==> src/rtl/axis_rr_arb_mux.sv <==
// axis_rr_arb_mux: frame-aware round-robin arbiter and mux that shares one
// AXI-Stream output among N_PORTS sources. The grant is locked from the first
// beat of a frame until its tlast beat. The output stage is a single register,
// and m_axis_tid carries the source index of each beat.
// Optional feature: define AXIS_RR_ARB_PAUSE_EN to add pause_req/pause_ack.
// With pause_req high, no new frame is granted. A frame already in progress
// runs to completion. pause_ack reports that the block is quiescent.
module axis_rr_arb_mux #(
    parameter  int N_PORTS = 4,
    parameter  int DATA_W  = 8,
    parameter  int KEEP_W  = (DATA_W + 7) / 8,
    parameter  int USR_W   = 1,
    localparam int IDX_W   = $clog2(N_PORTS)
) (
    input  logic                      clk,
    input  logic                      srst_n,
    input  logic [N_PORTS*DATA_W-1:0] s_axis_tdata,
    input  logic [N_PORTS*KEEP_W-1:0] s_axis_tkeep,
    input  logic [N_PORTS*USR_W-1:0]  s_axis_tuser,
    input  logic [N_PORTS-1:0]        s_axis_tlast,
    input  logic [N_PORTS-1:0]        s_axis_tvalid,
    output logic [N_PORTS-1:0]        s_axis_tready,
    output logic [DATA_W-1:0]         m_axis_tdata,
    output logic [KEEP_W-1:0]         m_axis_tkeep,
    output logic [USR_W-1:0]          m_axis_tuser,
    output logic                      m_axis_tlast,
    output logic [IDX_W-1:0]          m_axis_tid,
    output logic                      m_axis_tvalid,
    input  logic                      m_axis_tready,
`ifdef AXIS_RR_ARB_PAUSE_EN
    input  logic                      pause_req,
    output logic                      pause_ack,
`endif
    output logic [IDX_W-1:0]          stat_grant,
    output logic                      stat_busy
);

    typedef enum logic {
        ST_IDLE,
        ST_BUSY
    } state_t;

    state_t             state_q;
    logic [IDX_W-1:0]   grant_q;
    logic [IDX_W-1:0]   last_q;
    logic               m_tvalid_q;
    logic [DATA_W-1:0]  m_tdata_q;
    logic [KEEP_W-1:0]  m_tkeep_q;
    logic [USR_W-1:0]   m_tuser_q;
    logic               m_tlast_q;
    logic [IDX_W-1:0]   m_tid_q;

    logic               pick_vld;
    logic [IDX_W-1:0]   pick_idx;
    logic               arb_block;
    logic               accept;

    // Per-port views of the packed input buses, so the mux indexes by grant.
    logic [DATA_W-1:0]  s_data [N_PORTS];
    logic [KEEP_W-1:0]  s_keep [N_PORTS];
    logic [USR_W-1:0]   s_user [N_PORTS];

    for (genvar g = 0; g < N_PORTS; g++) begin : g_unpack
        assign s_data[g] = s_axis_tdata[g*DATA_W +: DATA_W];
        assign s_keep[g] = s_axis_tkeep[g*KEEP_W +: KEEP_W];
        assign s_user[g] = s_axis_tuser[g*USR_W +: USR_W];
    end

    // Round-robin search starting one past the last served port.
    // The smallest offset from last_q is visited last, so it wins.
    always_comb begin
        int cand;
        // NOTE: every combinational output gets a default first, so no latch is inferred.
        pick_vld = 1'b0;
        pick_idx = '0;
        cand     = 0;
        for (int k = N_PORTS; k >= 1; k--) begin
            cand = (int'(last_q) + k) % N_PORTS;
            if (s_axis_tvalid[IDX_W'(cand)]) begin
                pick_vld = 1'b1;
                pick_idx = IDX_W'(cand);
            end
        end
    end

    // Only the granted port may be ready, and only when the output register can take a beat.
    always_comb begin
        s_axis_tready = '0;
        if (state_q == ST_BUSY) begin
            s_axis_tready[grant_q] = !m_tvalid_q || m_axis_tready;
        end
    end

    assign accept = (state_q == ST_BUSY) && s_axis_tvalid[grant_q] && s_axis_tready[grant_q];

`ifdef AXIS_RR_ARB_PAUSE_EN
    logic pause_ack_q;

    assign arb_block = pause_req;
    assign pause_ack = pause_ack_q;

    // Acknowledge the pause once no frame is active and the output register is empty.
    always_ff @(posedge clk) begin
        if (!srst_n) begin
            pause_ack_q <= 1'b0;
        end else begin
            pause_ack_q <= pause_req && (state_q == ST_IDLE) && !m_tvalid_q;
        end
    end
`else
    assign arb_block = 1'b0;
`endif

    // Arbitration FSM, round-robin pointer and output-valid flag.
    always_ff @(posedge clk) begin
        // NOTE: sequential state is written with non-blocking assignments only.
        if (!srst_n) begin
            state_q    <= ST_IDLE;
            grant_q    <= '0;
            last_q     <= IDX_W'(N_PORTS - 1);
            m_tvalid_q <= 1'b0;
        end else begin
            case (state_q)
                ST_IDLE: begin
                    if (pick_vld && !arb_block) begin
                        grant_q <= pick_idx;
                        state_q <= ST_BUSY;
                    end
                end
                ST_BUSY: begin
                    if (accept && s_axis_tlast[grant_q]) begin
                        last_q  <= grant_q;
                        state_q <= ST_IDLE;
                    end
                end
                default: state_q <= ST_IDLE;
            endcase

            if (accept) begin
                m_tvalid_q <= 1'b1;
            end else if (m_axis_tready) begin
                m_tvalid_q <= 1'b0;
            end
        end
    end

    // Output payload register. It loads on every accepted beat and holds otherwise.
    always_ff @(posedge clk) begin
        // NOTE: the payload is not reset; m_axis_tvalid qualifies it, so reset only gates the load.
        if (srst_n && accept) begin
            m_tdata_q <= s_data[grant_q];
            m_tkeep_q <= s_keep[grant_q];
            m_tuser_q <= s_user[grant_q];
            m_tlast_q <= s_axis_tlast[grant_q];
            m_tid_q   <= grant_q;
        end
    end

    assign m_axis_tvalid = m_tvalid_q;
    assign m_axis_tdata  = m_tdata_q;
    assign m_axis_tkeep  = m_tkeep_q;
    assign m_axis_tuser  = m_tuser_q;
    assign m_axis_tlast  = m_tlast_q;
    assign m_axis_tid    = m_tid_q;
    assign stat_grant    = grant_q;
    assign stat_busy     = (state_q == ST_BUSY);

endmodule
==> config.mk <==
export PLATFORM = ihp-sg13g2
export DESIGN_NAME = axis_rr_arb_mux
export DESIGN_NICKNAME = d
export VERILOG_FILES = /design/src/rtl/axis_rr_arb_mux.sv
export SDC_FILE = /design/constraint.sdc
export NUM_CORES = 1
export LEC_CHECK = 0
export BUFFER_PORTS_ARGS = -buffer_cell sg13g2_buf_2
export CAP_MARGIN = 10
export CORE_MARGIN = 25
export CORE_UTILIZATION = 40
export CTS_CLUSTER_SIZE = 5
export DETAILED_ROUTE_END_ITERATION = 8
export HOLD_SLACK_MARGIN = 0.12
export PLACE_DENSITY = 0.74
export SLEW_MARGIN = 20
export SYNTH_ARGS = -nofsm -noshare
export SYNTH_HDL_FRONTEND = slang
export SYNTH_SLANG_ARGS = --single-unit
==> constraint.sdc <==
create_clock -name clk -period 1.03 [get_ports clk]
set_clock_uncertainty 0.05 [all_clocks]
set_input_delay 0.206 -clock clk [delete_from_list [all_inputs] [get_ports clk]]
set_output_delay 0.206 -clock clk [all_outputs]
set_load 0.05 [all_outputs]
### After elaboration in Yosys (flattened, before gate mapping)

Cells that the tools add are included.

* register bits: 19
* bits of input ports: 51
* logic and storage cells: 76

* add/sub/neg operators: 4
* $lt $le $gt $ge: 7
* mux-type cells: 43
* reductions and logical operators: 10
* bitwise operators: 3

Operators by type and width (number)
* $mux 1: 24
* $bmux 1 s2: 9
* $bmux 8 s2: 1
* $lt 2x4->1 const B: 4
* $mux 8: 2
* $mux 2: 4
* $logic_and 1x1->1: 5
* $add 2x1->2 const B: 2
* $add 2x2->2 const B: 2
* $and 4x4->4: 1
* $mux 4: 1
* $reduce_and 2->1: 2
* $ge 3x3->1 const B: 1
* $lt 2x3->1 const B: 1
* $not 2->3: 1
* $demux 1 s2: 1
* $ge 2x1->1 const B: 1
* $pmux 1 s2: 1
* $reduce_bool 2->1: 1
* $logic_not 1->1: 1
* $logic_or 1x1->1: 1
* $not 1->1: 1

### Depth between registers and ports, before layout

Gate-level depths: netlist of run 1.

* depth in word-level cells: 12
* depth in mapped cells: 7
* gate-level depth less buffers: 4

### Worst setup path before layout of run 1

Ideal clock, no wire load.

* path kind: flip-flop to output port
* from: register grant_q[0], in the netlist stat_grant[0]
* to: output port s_axis_tready[1]
* path buffers: 2
* stages on the path, launching flop included: 5
* data required time: 774 ps
* path slack: -518 ps
* data arrival time: 1292 ps
* cells stage by stage: dfrbpq_1 > buf_16 > buf_1 > inv_1 > nor3_1

* longest elaborated chain between the ends: 6

Ends and longest elaborated chain
* from (decl): line 44 `logic [IDX_W-1:0] grant_q;`
* from (signal assigned): line 126 `grant_q <= pick_idx;`
* $lt 2x3->1 (not written as such) or $ge 2x1->1 (tied branches): line 90 `s_axis_tready[grant_q] = !m_tvalid_q || m_axis_tready;`
* $logic_and 1x1->1 (not written as such): line 90
* $mux 1 (not written as such): line 90
* $demux 1 s2 (*): line 90
* $and 4x4->4 (no source line) (*)
* $mux 4 (*): line 89 `if (state_q == ST_BUSY) begin`
* to (decl): line 22 `output logic [N_PORTS-1:0] s_axis_tready,`

Mark *: on every way between the ends. The rest lies on a longest branch, timed or not.

### Final worst setup path of run 1

* from: register grant_q[0], in the netlist stat_grant[0]
* to: register last_q[0]

* longest elaborated chain between the ends: 11

Ends and longest elaborated chain
* $lt 2x3->1 (not written as such) or $ge 2x1->1 (tied branches): line 90
* $logic_and 1x1->1 (not written as such): line 90
* $mux 1 (not written as such): line 90
* $demux 1 s2: line 90
* $and 4x4->4 (no source line)
* $mux 4: line 89
* $bmux 1 s2: line 94 `assign accept = (state_q == ST_BUSY) && s_axis_tvalid[grant_q] && s_axis_tready[grant_q];`
* $mux 1 (not written as such): line 94
* $logic_and 1x1->1: line 94
* $logic_and 1x1->1: line 131 `if (accept && s_axis_tlast[grant_q]) begin`
* $reduce_and 2->1 (no source line)
* to (signal assigned): line 120 `last_q <= IDX_W'(N_PORTS - 1);`
* to (signal assigned): line 132 `last_q <= grant_q;`
* to (decl): line 45 `logic [IDX_W-1:0] last_q;`

Parallel ways exist; a longest one is shown, timed or not. The select of a mux whose other input is x is not followed.
A chain may end at the register's enable or synchronous reset.

==> results of run 1 <==
==> synthesized netlist by cell type (all sizes together) <==
library cell,instances,area share (%)
dfrbpq,19,44
mux2,12,10
mux4,12,21
nor2,9,3.1
buf,7,7.4
o21ai,7,3.0
a21oi,4,1.7
nand2,4,1.4
nand2b,4,1.7
inv,3,0.76
nand3,3,1.3
nand4,2,1.0
nor2b,2,0.85
nor3,2,0.85
nor4,1,0.51
or2,1,0.42
or4,1,0.68
tiehi,1,0.34
==> cells by family after synthesis <==
family | Yosys count | synth area share, %
simple gates | 29 | 11.71
other cells | 1 | 0.3396
compound gates | 11 | 4.669
flops | 19 | 43.55
mux | 24 | 31.58
buf+inv | 10 | 8.149
==> worst paths after layout <==
| check | endpoint | cells after the start |
|---|---|---|
| max | last_q[0]$_SDFFE_PN1P_ | 7 |
| min | m_axis_tid[0]$_DFFE_PP_ | 2 |
| max reg2reg | last_q[0]$_SDFFE_PN1P_ | 7 |
| min reg2reg | m_axis_tid[0]$_DFFE_PP_ | 2 |
==> area by class of cell <==
class | count | area (um2)
Sequential cell | 19 | 938.0
Clock inverter | 1 | 5.443
Multi-Input combinational cell | 64 | 1060
Tie cell | 19 | 137.9
Fill cell | 244 | 1555
Timing Repair Buffer | 102 | 1127
Inverter | 3 | 21.77
Clock buffer | 7 | 87.09
==> flip-flops by register name, summed over array words and instances (netlist names) <==
register / cells
stat_busy: 1
m_axis_tvalid: 1
m_axis_tlast: 1
m_axis_tuser: 1
last_q: 2
m_axis_tkeep: 1
m_axis_tdata: 8
m_axis_tid: 2
stat_grant: 2
==> routing by layer <==
metal / share of wire (%) / wire length, um
Metal5: 0 / 0
Metal2: 59 / 3807
Metal3: 39 / 2560
Metal4: 2.1 / 135
==> power by group through the flow <==
stage          combinational (mW)  sequential [mW]  clock, mW
6_report                     1.09             1.37      0.381
3_3_place_gp                0.974             1.38          0
4_1_cts                      1.05             1.37      0.391
5_1_grt                      1.14             1.39      0.427
2_1_floorplan               0.356             1.72          0
3_5_place_dp                0.993             1.38          0
==> critical path: stages, from the launching register on <==
cell	delay [ns]
dfrbpq_2	0.21
mux4_1	0.22
buf_2	0.09
nand4_1	0.09
buf_4	0.11
buf_1	0.08
nand2_1	0.04
nand3_1	0.07
==> stage by stage <==
step / std cells / cell area (um2) / setup TNS [ns]
finish: 215 / 3377 / -0.2943
global route: 215 / 3377 / -1.098
CTS: 212 / 3271 / -0.1829
detailed placement: 194 / 2945 / -1.166
global placement: 194 / 2945 / -0.06134
floorplan: 112 / 2359 / -2.045
==> timing repair <==
action | 4_1_cts | 5_1_grt
endpoints found under the setup margin | 19 | 21
setup buffers | 11 | 4
resized for setup | 22 | 10
gates cloned | 0 | 0
pin swaps | 6 | 1
hold buffers | 0 | 0
==> metrics.md, run 1 <==
| Metric | Value |
|---|---|
| CTS tree | `done` |
| Die width | `123.1 um` |
| H-tree depth | `2` |
| N_taps | `0` |
| I/O pins | `72` |
| Crit path capture type | `flip-flop` |
| Final Critical Period | `1.084 ns` |
| Sequential-to-total area share from yosys stat | `43.55%` |
| Min-delay worst type | `flip-flop to flip-flop` |
| Max-fanout violation count | `0` |
| Crit. Startpoint | `stat_grant[0]$_SDFFE_PN0P_` |
| Avg Inst Size Synth | `22.74 um2` |
| Final wirelength | `6503 um` |
| # clock sinks | `19` |
| Max clock buf depth | `2` |
| Synthesized instance count | `94` |
| Vias in the first global route | `1160` |
| Run status | `finished, violations left` |
| Hold path startpoint | `m_axis_tid[0]$_DFFE_PP_` |
| Most common cell after layout, fill and taps aside | `buf_2` |
| Metal4 Track Usage GR | `0%` |
| Final hold vios | `0` |
| CP max FO | `5` |
| Pwr per Cell Area | `840.5 nW/um2` |
| Grt Metal3 use | `8.105%` |
| Comb power frac | `38.3%` |
| Reg power frac | `48.3%` |
| Max_cap viols | `0` |
| Highest Clock Rate | `0.9228 GHz` |
| Die ar. | `15150 um2` |
| Crit share post-route | `105.2%` |
| Final WS setup | `-0.05367 ns` |
| GR Overflow Total | `0` |
| CP Data Required Time | `1.04 ns` |
| Final ANT Viol Nets | `0` |
| Initial Util | `43.34%` |
| Post-Syn Area | `2137 um2` |
| Setup violations, final | `18` |
| Gr busiest metal | `Metal2` |
| Failing checks | `setup timing` |
| Vias per cell | `5.372` |
| Via count | `1155` |
| Leakage | `125.1 nW` |
| Register bit total from synthesis | `19` |
| Worst-Skew Late Latency | `0.19 ns` |
| Row cnt | `18` |
| Fin util | `68.47%` |
| Die Y | `123.1 um` |
| Routed WL per cell | `30.25 um` |
| VDD IR max | `0.003781 V` |
| TritonRoute pass-1 iters | `4` |
| GRT Resource Usage Total | `5.761%` |
| Hpwl dp | `5481 um` |
| Max_slew headroom | `91.83%` |
| Largest net degree at the start of global routing | `8` |
| Dpl ws | `-0.09601 ns` |
| Gpl congestion | `0.5730` |
| Clock power frac | `13.4%` |
| Initial DRC Count | `76` |
| Yosys Warn Count | `1` |
| First-pass GRT wire length | `9338 um` |
| Root buffer cell | `buf_4` |
| Metal2 Track Usage GR | `15.83%` |
| Critical Path Source Type | `flip-flop` |
| Core ar. | `4932 um2` |
| DRC Markers | `0` |
| Max Slew Vio Count | `0` |
| Count of input and output buffers | `71` |
| NetSw | `879.7 uW` |
| Measured slew at the worst slew-check pin | `0.2048 ns` |
| Layout cell share with drive strength beyond 1 | `47.44%` |
| Switching part of the total | `31.00%` |
| CP Data Arrival Time | `1.09 ns` |
| Reg clk slew, reported paths | `0.05 ns` |
| Int Power | `1.958 mW` |
| R2R Setup Slk | `-0.05 ns` |
| Hold slack | `0.2424 ns` |
| Antenna diodes | `0` |
| Layout overhead on the synthesized area | `57.98%` |
| Nets | `265` |
| Num CTS Buffers | `5` |
| Yosys cell types | `21` |
| RSZ-0062 raised after global routing | `yes` |
| Most frequent cells in the layout | `buf_2 (68), buf_1 (19), tiehi (19)` |
| Pwr Total | `2.838 mW` |
| Worst setup path class | `flip-flop to flip-flop` |
| Reg-to-reg startpoint | `stat_grant[0]$_SDFFE_PN0P_` |
| Initial antenna violation count | `0` |
No activity file was read; power rests on OpenSTA's default activity.
==> run 2, diff against run 1 <==
--- a/config.mk
+++ b/config.mk
@@ -9,6 +9,7 @@
 export CAP_MARGIN = 10
 export CORE_MARGIN = 25
 export CORE_UTILIZATION = 40
+export CTS_BUF_LIST = sg13g2_buf_8 sg13g2_buf_16
 export CTS_CLUSTER_SIZE = 5
 export DETAILED_ROUTE_END_ITERATION = 8
 export HOLD_SLACK_MARGIN = 0.12
==> metrics.md, run 2 (synthesis gave the netlist of run 1 again) <==
| Metric | Value |
|---|---|
| Run status | `finished, violations left` |
| Failing checks | `setup timing` |
| Final hold vios | `0 (unchanged)` |
| CP Data Required Time | `0.77 ns (-0.27 ns)` |
| R2R Setup Slk | `0 ns (+0.05 ns)` |
| Worst-Skew Late Latency | `0.14 ns (-0.05 ns)` |
| Final wirelength | `6181 um (-5.0%)` |
| Cell total after placement | `194 (unchanged)` |
| Antenna diodes | `0 (unchanged)` |
| Int Power | `2.090 mW (+6.7%)` |
| Fill cell count | `247 (+1.2%)` |
| Initial DRC Count | `58 (-24%)` |
| Reg clk slew, reported paths | `0.02 ns (-0.03 ns)` |
| CP Capture Point | `s_axis_tready[2]` |
| CTS tree | `done` |
| Vias per cell | `5.176 (-3.6%)` |
| CTS Hold Bufs | `0 (unchanged)` |
| Slowest CP cell | `dfrbpq_2` |
| Pwr per Cell Area | `906.6 nW/um2 (+7.9%)` |
| CP max FO | `4 (-1)` |
| RSZ-0062 raised after global routing | `yes` |
| Reg-to-reg startpoint | `stat_grant[0]$_SDFFE_PN0P_` |
| Largest net degree at the start of global routing | `8 (unchanged)` |
| DP Area | `2945 um2 (unchanged)` |
| Metal4 Track Usage GR | `0% (unchanged)` |
| Fin cells | `210 (-2.3%)` |
| Via count | `1087 (-5.9%)` |
| Max reg flops | `8 (unchanged)` |
| Multi-input logic area | `1069 um2 (+0.86%)` |
| Clock power frac | `19.1% (+5.7 points)` |
| Layout overhead on the synthesized area | `53.65%` |
| Sequential cell area | `938.0 um2 (unchanged)` |
| Core ar. | `4932 um2 (unchanged)` |
| H-tree depth | `2 (unchanged)` |
| Reg power frac | `46.2% (-2.1 points)` |
| Initial antenna violation count | `0 (unchanged)` |
| Worst hold path depth | `2 (unchanged)` |
| I/O pins | `72 (unchanged)` |
| CP Data Arrival Time | `0.79 ns (-0.30 ns)` |
| DRC Markers | `0 (unchanged)` |
| Vias in the first global route | `1150 (-0.86%)` |
| Most frequent cells in the layout | `buf_2 (71), tiehi (19), buf_1 (16)` |
| Max clock buf depth | `2 (unchanged)` |
| Die Y | `123.1 um (unchanged)` |
| Leakage | `129.9 nW (+3.8%)` |
| Critical Path Source Type | `flip-flop` |
| NetSw | `887.1 uW (+0.84%)` |
| Worst setup path class | `flip-flop to output port` |
| Switching part of the total | `29.79% (-1.2 points)` |
| Max_slew headroom | `91.93% (+0.094 points)` |
| VDD IR max | `0.002391 V (-37%)` |
| # clock sinks | `19 (unchanged)` |
| Gpl congestion | `0.5730 (unchanged)` |
| Final WS setup | `-0.01216 ns (+0.04151 ns)` |
| Die width | `123.1 um (unchanged)` |
| Fin util | `66.59% (-1.9 points)` |
| Nets | `260 (-1.9%)` |
| Gr busiest metal | `Metal2` |
| Crit path capture type | `output port` |
| Num CTS Buffers | `5 (unchanged)` |
| Final Critical Period | `1.042 ns (-0.04151 ns)` |
| Highest Clock Rate | `0.9596 GHz (+4.0%)` |
| Max-fanout violation count | `0 (unchanged)` |
| Layout cell share with drive strength beyond 1 | `47.62% (+0.18 points)` |
| Most used cell, CP | `buf_8` |
| Max Slew Vio Count | `0 (unchanged)` |
| Hpwl dp | `5481 um (unchanged)` |
| Crit share post-route | `101.2% (-4.0 points)` |
| Metal2 Track Usage GR | `15.38% (-0.45 points)` |
| Design Area, Final | `3284 um2 (-2.7%)` |
| Initial Util | `43.34% (unchanged)` |
| TritonRoute pass-1 iters | `4 (unchanged)` |
| Max_cap viols | `0 (unchanged)` |
| GRT Resource Usage Total | `5.676% (-0.085 points)` |
| Most common cell after layout, fill and taps aside | `buf_2` |
| Row cnt | `18 (unchanged)` |
| N_taps | `0 (unchanged)` |
| GR Overflow Total | `0 (unchanged)` |
| Crit. Startpoint | `stat_grant[1]$_SDFFE_PN0P_` |
| Die ar. | `15150 um2 (unchanged)` |
| Grt Metal3 use | `8.151% (+0.046 points)` |
| Critical-path cell list | `buf_8 > nand3_1 > nor2_2 > buf_8` |
| Final ANT Viol Nets | `0 (unchanged)` |
| Critical Path Max Stage Delay | `0.22 ns (about the same)` |
| FF-to-FF path depth | `6 (-1)` |
| Min-delay worst type | `flip-flop to flip-flop` |
| Count of input and output buffers | `71 (unchanged)` |
| Root buffer cell | `buf_8` |
| Setup violations, final | `5 (-13)` |
| Comb power frac | `34.8% (-3.5 points)` |
| First-pass GRT wire length | `9230 um (-1.2%)` |
| Routed WL per cell | `29.43 um (-2.7%)` |
| Measured slew at the worst slew-check pin | `0.2025 ns (-0.002366 ns)` |
| RR Endpoint | `last_q[1]$_SDFFE_PN1P_` |
==> run 2: cell count changes in the layout (fill, tap and decap cells not counted), moves of 2 or more <==
cell / previous run / this run
inv_1: 3 / 5
buf_4: 9 / 1
buf_2: 68 / 71
buf_1: 19 / 16
buf_8: 12 / 14
==> run 2: metrics by stage <==
stage                     hold WS (ns)  total power, mW  setup slack, ns   TNS, ns
after global placement          0.2227            2.352         -0.02410  -0.06134
after detailed placement        0.2427            2.374         -0.09601    -1.166
after global routing            0.2646            3.099         -0.09112    -1.150
after floorplan                 0.2214            2.077          -0.1528    -2.045
final                           0.2374            2.977         -0.01216  -0.02844
after CTS                       0.2502            2.988         -0.01948  -0.07899
==> run 2: final cells by class <==
cell class                 count  share of cell area [%]
multi-input combinational     64                   32.54
timing repair buffer          97                   30.06
sequential                    19                   28.56
tie                           19                   4.199
clock buffer                   5                   3.591
inverter                       3                  0.5525
clock inverter                 3                  0.4972
==> run 2: critical path, delay by kind of cell (launching register included) <==
family        cells  cell delay, ns
simple gates      2            0.23
flops             1            0.22
buf+inv           2            0.20
==> run 2: timing repair <==
action,4_1_cts,5_1_grt
gates resized for setup,15,8
endpoints found under the setup margin,17,21
setup buffers,7,1
pin swaps,5,1
==> run 2: layer usage <==
metal	routed length [um]	up-vias
Metal3	2480	10
Metal5	0	-
Metal1	-	588
Metal4	17	0
Metal2	3683	489
==> run 2: how the worst min path moves through the flow <==
stage | endpoint | from
finish | m_axis_tid[0]$_DFFE_PP_ | m_axis_tid[0]$_DFFE_PP_
floorplan | last_q[1]$_SDFFE_PN1P_ | srst_n
global placement | m_axis_tid[0]$_DFFE_PP_ | m_axis_tid[0]$_DFFE_PP_
CTS | m_axis_tid[0]$_DFFE_PP_ | m_axis_tid[0]$_DFFE_PP_
detailed placement | m_axis_tid[0]$_DFFE_PP_ | m_axis_tid[0]$_DFFE_PP_
global route | m_axis_tid[0]$_DFFE_PP_ | m_axis_tid[0]$_DFFE_PP_
==> run 2: power by group through the flow <==
stage / clock, mW / combinational, mW / sequential, mW
CTS: 0.586 / 1.03 / 1.37
finish: 0.568 / 1.03 / 1.37
global placement: 0 / 0.974 / 1.38
detailed placement: 0 / 0.993 / 1.38
global route: 0.615 / 1.09 / 1.39
floorplan: 0 / 0.356 / 1.72
==> run 3, diff against run 2 <==
--- a/config.mk
+++ b/config.mk
@@ -7,13 +7,15 @@
 export LEC_CHECK = 0
 export BUFFER_PORTS_ARGS = -buffer_cell sg13g2_buf_2
 export CAP_MARGIN = 10
+export CELL_PAD_IN_SITES_DETAIL_PLACEMENT = 1
+export CELL_PAD_IN_SITES_GLOBAL_PLACEMENT = 2
 export CORE_MARGIN = 25
-export CORE_UTILIZATION = 40
+export CORE_UTILIZATION = 27
 export CTS_BUF_LIST = sg13g2_buf_8 sg13g2_buf_16
 export CTS_CLUSTER_SIZE = 5
 export DETAILED_ROUTE_END_ITERATION = 8
 export HOLD_SLACK_MARGIN = 0.12
-export PLACE_DENSITY = 0.74
+export PLACE_DENSITY_LB_ADDON = 0.1
 export SLEW_MARGIN = 20
 export SYNTH_ARGS = -nofsm -noshare
 export SYNTH_HDL_FRONTEND = slang
==> metrics.md, run 3 (synthesis gave the netlist of run 1 again) <==
| Metric | Value |
|---|---|
| Run status | `finished, violations left` |
| Failing checks | `setup timing` |
| Max_cap viols | `0 (unchanged)` |
| Initial antenna violation count | `0 (unchanged)` |
| Nets | `263 (+1.2%)` |
| Die Y | `139.0 um (+13%)` |
| Comb power frac | `35.6% (+0.8 points)` |
| Antenna diodes | `0 (unchanged)` |
| Int Power | `2.118 mW (+1.3%)` |
| Hold slack | `0.1866 ns (-0.05076 ns)` |
| RSZ-0062 raised after global routing | `yes` |
| Max-fanout violation count | `0 (unchanged)` |
| DRC Markers | `0 (unchanged)` |
| I/O pins | `72 (unchanged)` |
| Multi-input logic area | `1060 um2 (-0.85%)` |
| CP Data Required Time | `0.99 ns (+0.22 ns)` |
| Setup violations, final | `13 (+8)` |
| Pwr Total | `3.001 mW (+0.81%)` |
| GRT Resource Usage Total | `4.455% (-1.2 points)` |
| TritonRoute pass-1 iters | `4 (unchanged)` |
| Vias in the first global route | `1210 (+5.2%)` |
| Routed WL per cell | `30.01 um (+2.0%)` |
| Count of input and output buffers | `71 (unchanged)` |
| DP Area | `2987 um2 (+1.4%)` |
| Max Slew Vio Count | `0 (unchanged)` |
| Max clock buf depth | `2 (unchanged)` |
| First-pass GRT wire length | `9129 um (-1.1%)` |
| VDD IR max | `0.004670 V (+95%)` |
| Initial Util | `27.84% (-16 points)` |
| Num CTS Buffers | `5 (unchanged)` |
| Grt Metal3 use | `6.463% (-1.7 points)` |
| Final hold vios | `0 (unchanged)` |
| Worst setup path class | `flip-flop to flip-flop` |
| Most frequent cells in the layout | `buf_2 (66), tiehi (19), buf_1 (19)` |
| CP Data Arrival Time | `1.02 ns (+0.23 ns)` |
| Row cnt | `23 (+5)` |
| Fin Setup TNS | `-0.1324 ns (-0.1039 ns)` |
| Core ar. | `7679 um2 (+56%)` |
| Layout cell share with drive strength beyond 1 | `46.01% (-1.6 points)` |
| Fill cell count | `532 (+120%)` |
| Worst-Skew Late Latency | `0.14 ns (about the same)` |
| Gpl congestion | `0.5571 (-2.8%)` |
| H-tree depth | `2 (unchanged)` |
| Max reg flops | `8 (unchanged)` |
| Vias per cell | `5.183 (+0.13%)` |
| NetSw | `883.5 uW (-0.41%)` |
| Die width | `139.0 um (+13%)` |
| Most common cell after layout, fill and taps aside | `buf_2` |
| Leakage | `275.0 nW (+110%)` |
| Final WS setup | `-0.02848 ns (-0.01633 ns)` |
| Highest Clock Rate | `0.9447 GHz (-1.5%)` |
| Crit path capture type | `flip-flop` |
| Metal4 Track Usage GR | `0% (unchanged)` |
| Root buffer cell | `buf_8` |
| Switching part of the total | `29.44% (-0.36 points)` |
| # clock sinks | `19 (unchanged)` |
| Clock power frac | `18.9% (-0.2 points)` |
| Reg clk slew, reported paths | `0.03 ns (about the same)` |
| Via count | `1104 (+1.6%)` |
| Final ANT Viol Nets | `0 (unchanged)` |
| Min-delay worst type | `input pin to flip-flop` |
| Initial DRC Count | `61 (+5.2%)` |
| CP max FO | `5 (+1)` |
| Critical Path Source Type | `flip-flop` |
| Metal2 Track Usage GR | `12.00% (-3.4 points)` |
| Reg power frac | `45.5% (-0.7 points)` |
| Hpwl dp | `5439 um (-0.77%)` |
| Die ar. | `19310 um2 (+27%)` |
| Gr busiest metal | `Metal2` |
| N_taps | `0 (unchanged)` |
| Layout overhead on the synthesized area | `58.40%` |
| Final wirelength | `6392 um (+3.4%)` |
| Pwr per Cell Area | `886.5 nW/um2 (-2.2%)` |
| CTS tree | `done` |
| Design Area, Final | `3386 um2 (+3.1%)` |
| Final Critical Period | `1.058 ns (+0.01633 ns)` |
| Largest net degree at the start of global routing | `8 (unchanged)` |
| Max_slew headroom | `92.35% (+0.43 points)` |
| GR Overflow Total | `0 (unchanged)` |
| Measured slew at the worst slew-check pin | `0.1918 ns (-0.01069 ns)` |
| Sequential cell area | `938.0 um2 (unchanged)` |
| Crit share post-route | `102.8% (+1.6 points)` |
[run 3: cell types whose count changed in the layout (fill, tap and decap cells not counted), sizes merged]
cell | previous run | this run
buf | 102 | 105
[run 3: final cells by class]
| class | instances | share of cell area [%] |
|---|---|---|
| clock buffers | 5 | 3.483 |
| multi-input cells | 64 | 31.30 |
| repair buffers | 100 | 32.42 |
| flip-flops and latches | 19 | 27.71 |
| tie cells | 19 | 4.073 |
| inverters | 3 | 0.5359 |
| clock inverters | 3 | 0.4823 |
[run 3: worst paths after layout]
check	cells after the start	slack, ns	from	endpoint
worst max-delay path	6	-0.03	stat_grant[1]$_SDFFE_PN0P_	last_q[1]$_SDFFE_PN1P_
worst max register to register	6	-0.03	stat_grant[1]$_SDFFE_PN0P_	last_q[1]$_SDFFE_PN1P_
worst min register to register	2	0.25	m_axis_tid[0]$_DFFE_PP_	m_axis_tid[0]$_DFFE_PP_
worst min-delay path	2	0.19	srst_n	last_q[1]$_SDFFE_PN1P_
[run 3: timing repair]
| action | CTS | global route |
|---|---|---|
| hold buffers | 0 | 0 |
| cloned | 0 | 0 |
| setup buffers | 3 | 5 |
| endpoints found under the setup margin | 17 | 21 |
| gates resized for setup | 11 | 11 |
| pin swaps | 4 | 5 |
[run 3: power by group through the flow]
| stage | clock network (mW) | registers [mW] | logic, mW |
|---|---|---|---|
| floorplan | 0 | 1.72 | 0.356 |
| global placement | 0 | 1.39 | 0.994 |
| detailed placement | 0 | 1.38 | 1.01 |
| CTS | 0.584 | 1.37 | 1.04 |
| global route | 0.615 | 1.39 | 1.14 |
| finish | 0.566 | 1.37 | 1.07 |
[run 3: metal layers]
layer   part of all wire, %  wire, um  vias up
Metal1                    -         -      598
Metal2                   60      3852      489
Metal3                   38      2460       17
Metal4                  1.2        78        0
Metal5                    0         0        -
[run 3: through the flow]
stage          setup WS, ns  cells  utilization (%)
2_1_floorplan       -0.1528    112                -
3_3_place_gp       -0.05177    197            38.89
3_5_place_dp       -0.07699    197            38.89
4_1_cts            -0.03279    208            42.04
5_1_grt             -0.1103    213            44.09
6_report           -0.02848    213            44.09
[run 3: critical path, cell delays in order (launching register included)]
cell and delay [ns]:
dfrbpq_2 0.20, buf_8 0.09, mux4_1 0.21, nand4_1 0.12, buf_4 0.11, nor2b_1 0.07, o21ai_1 0.08
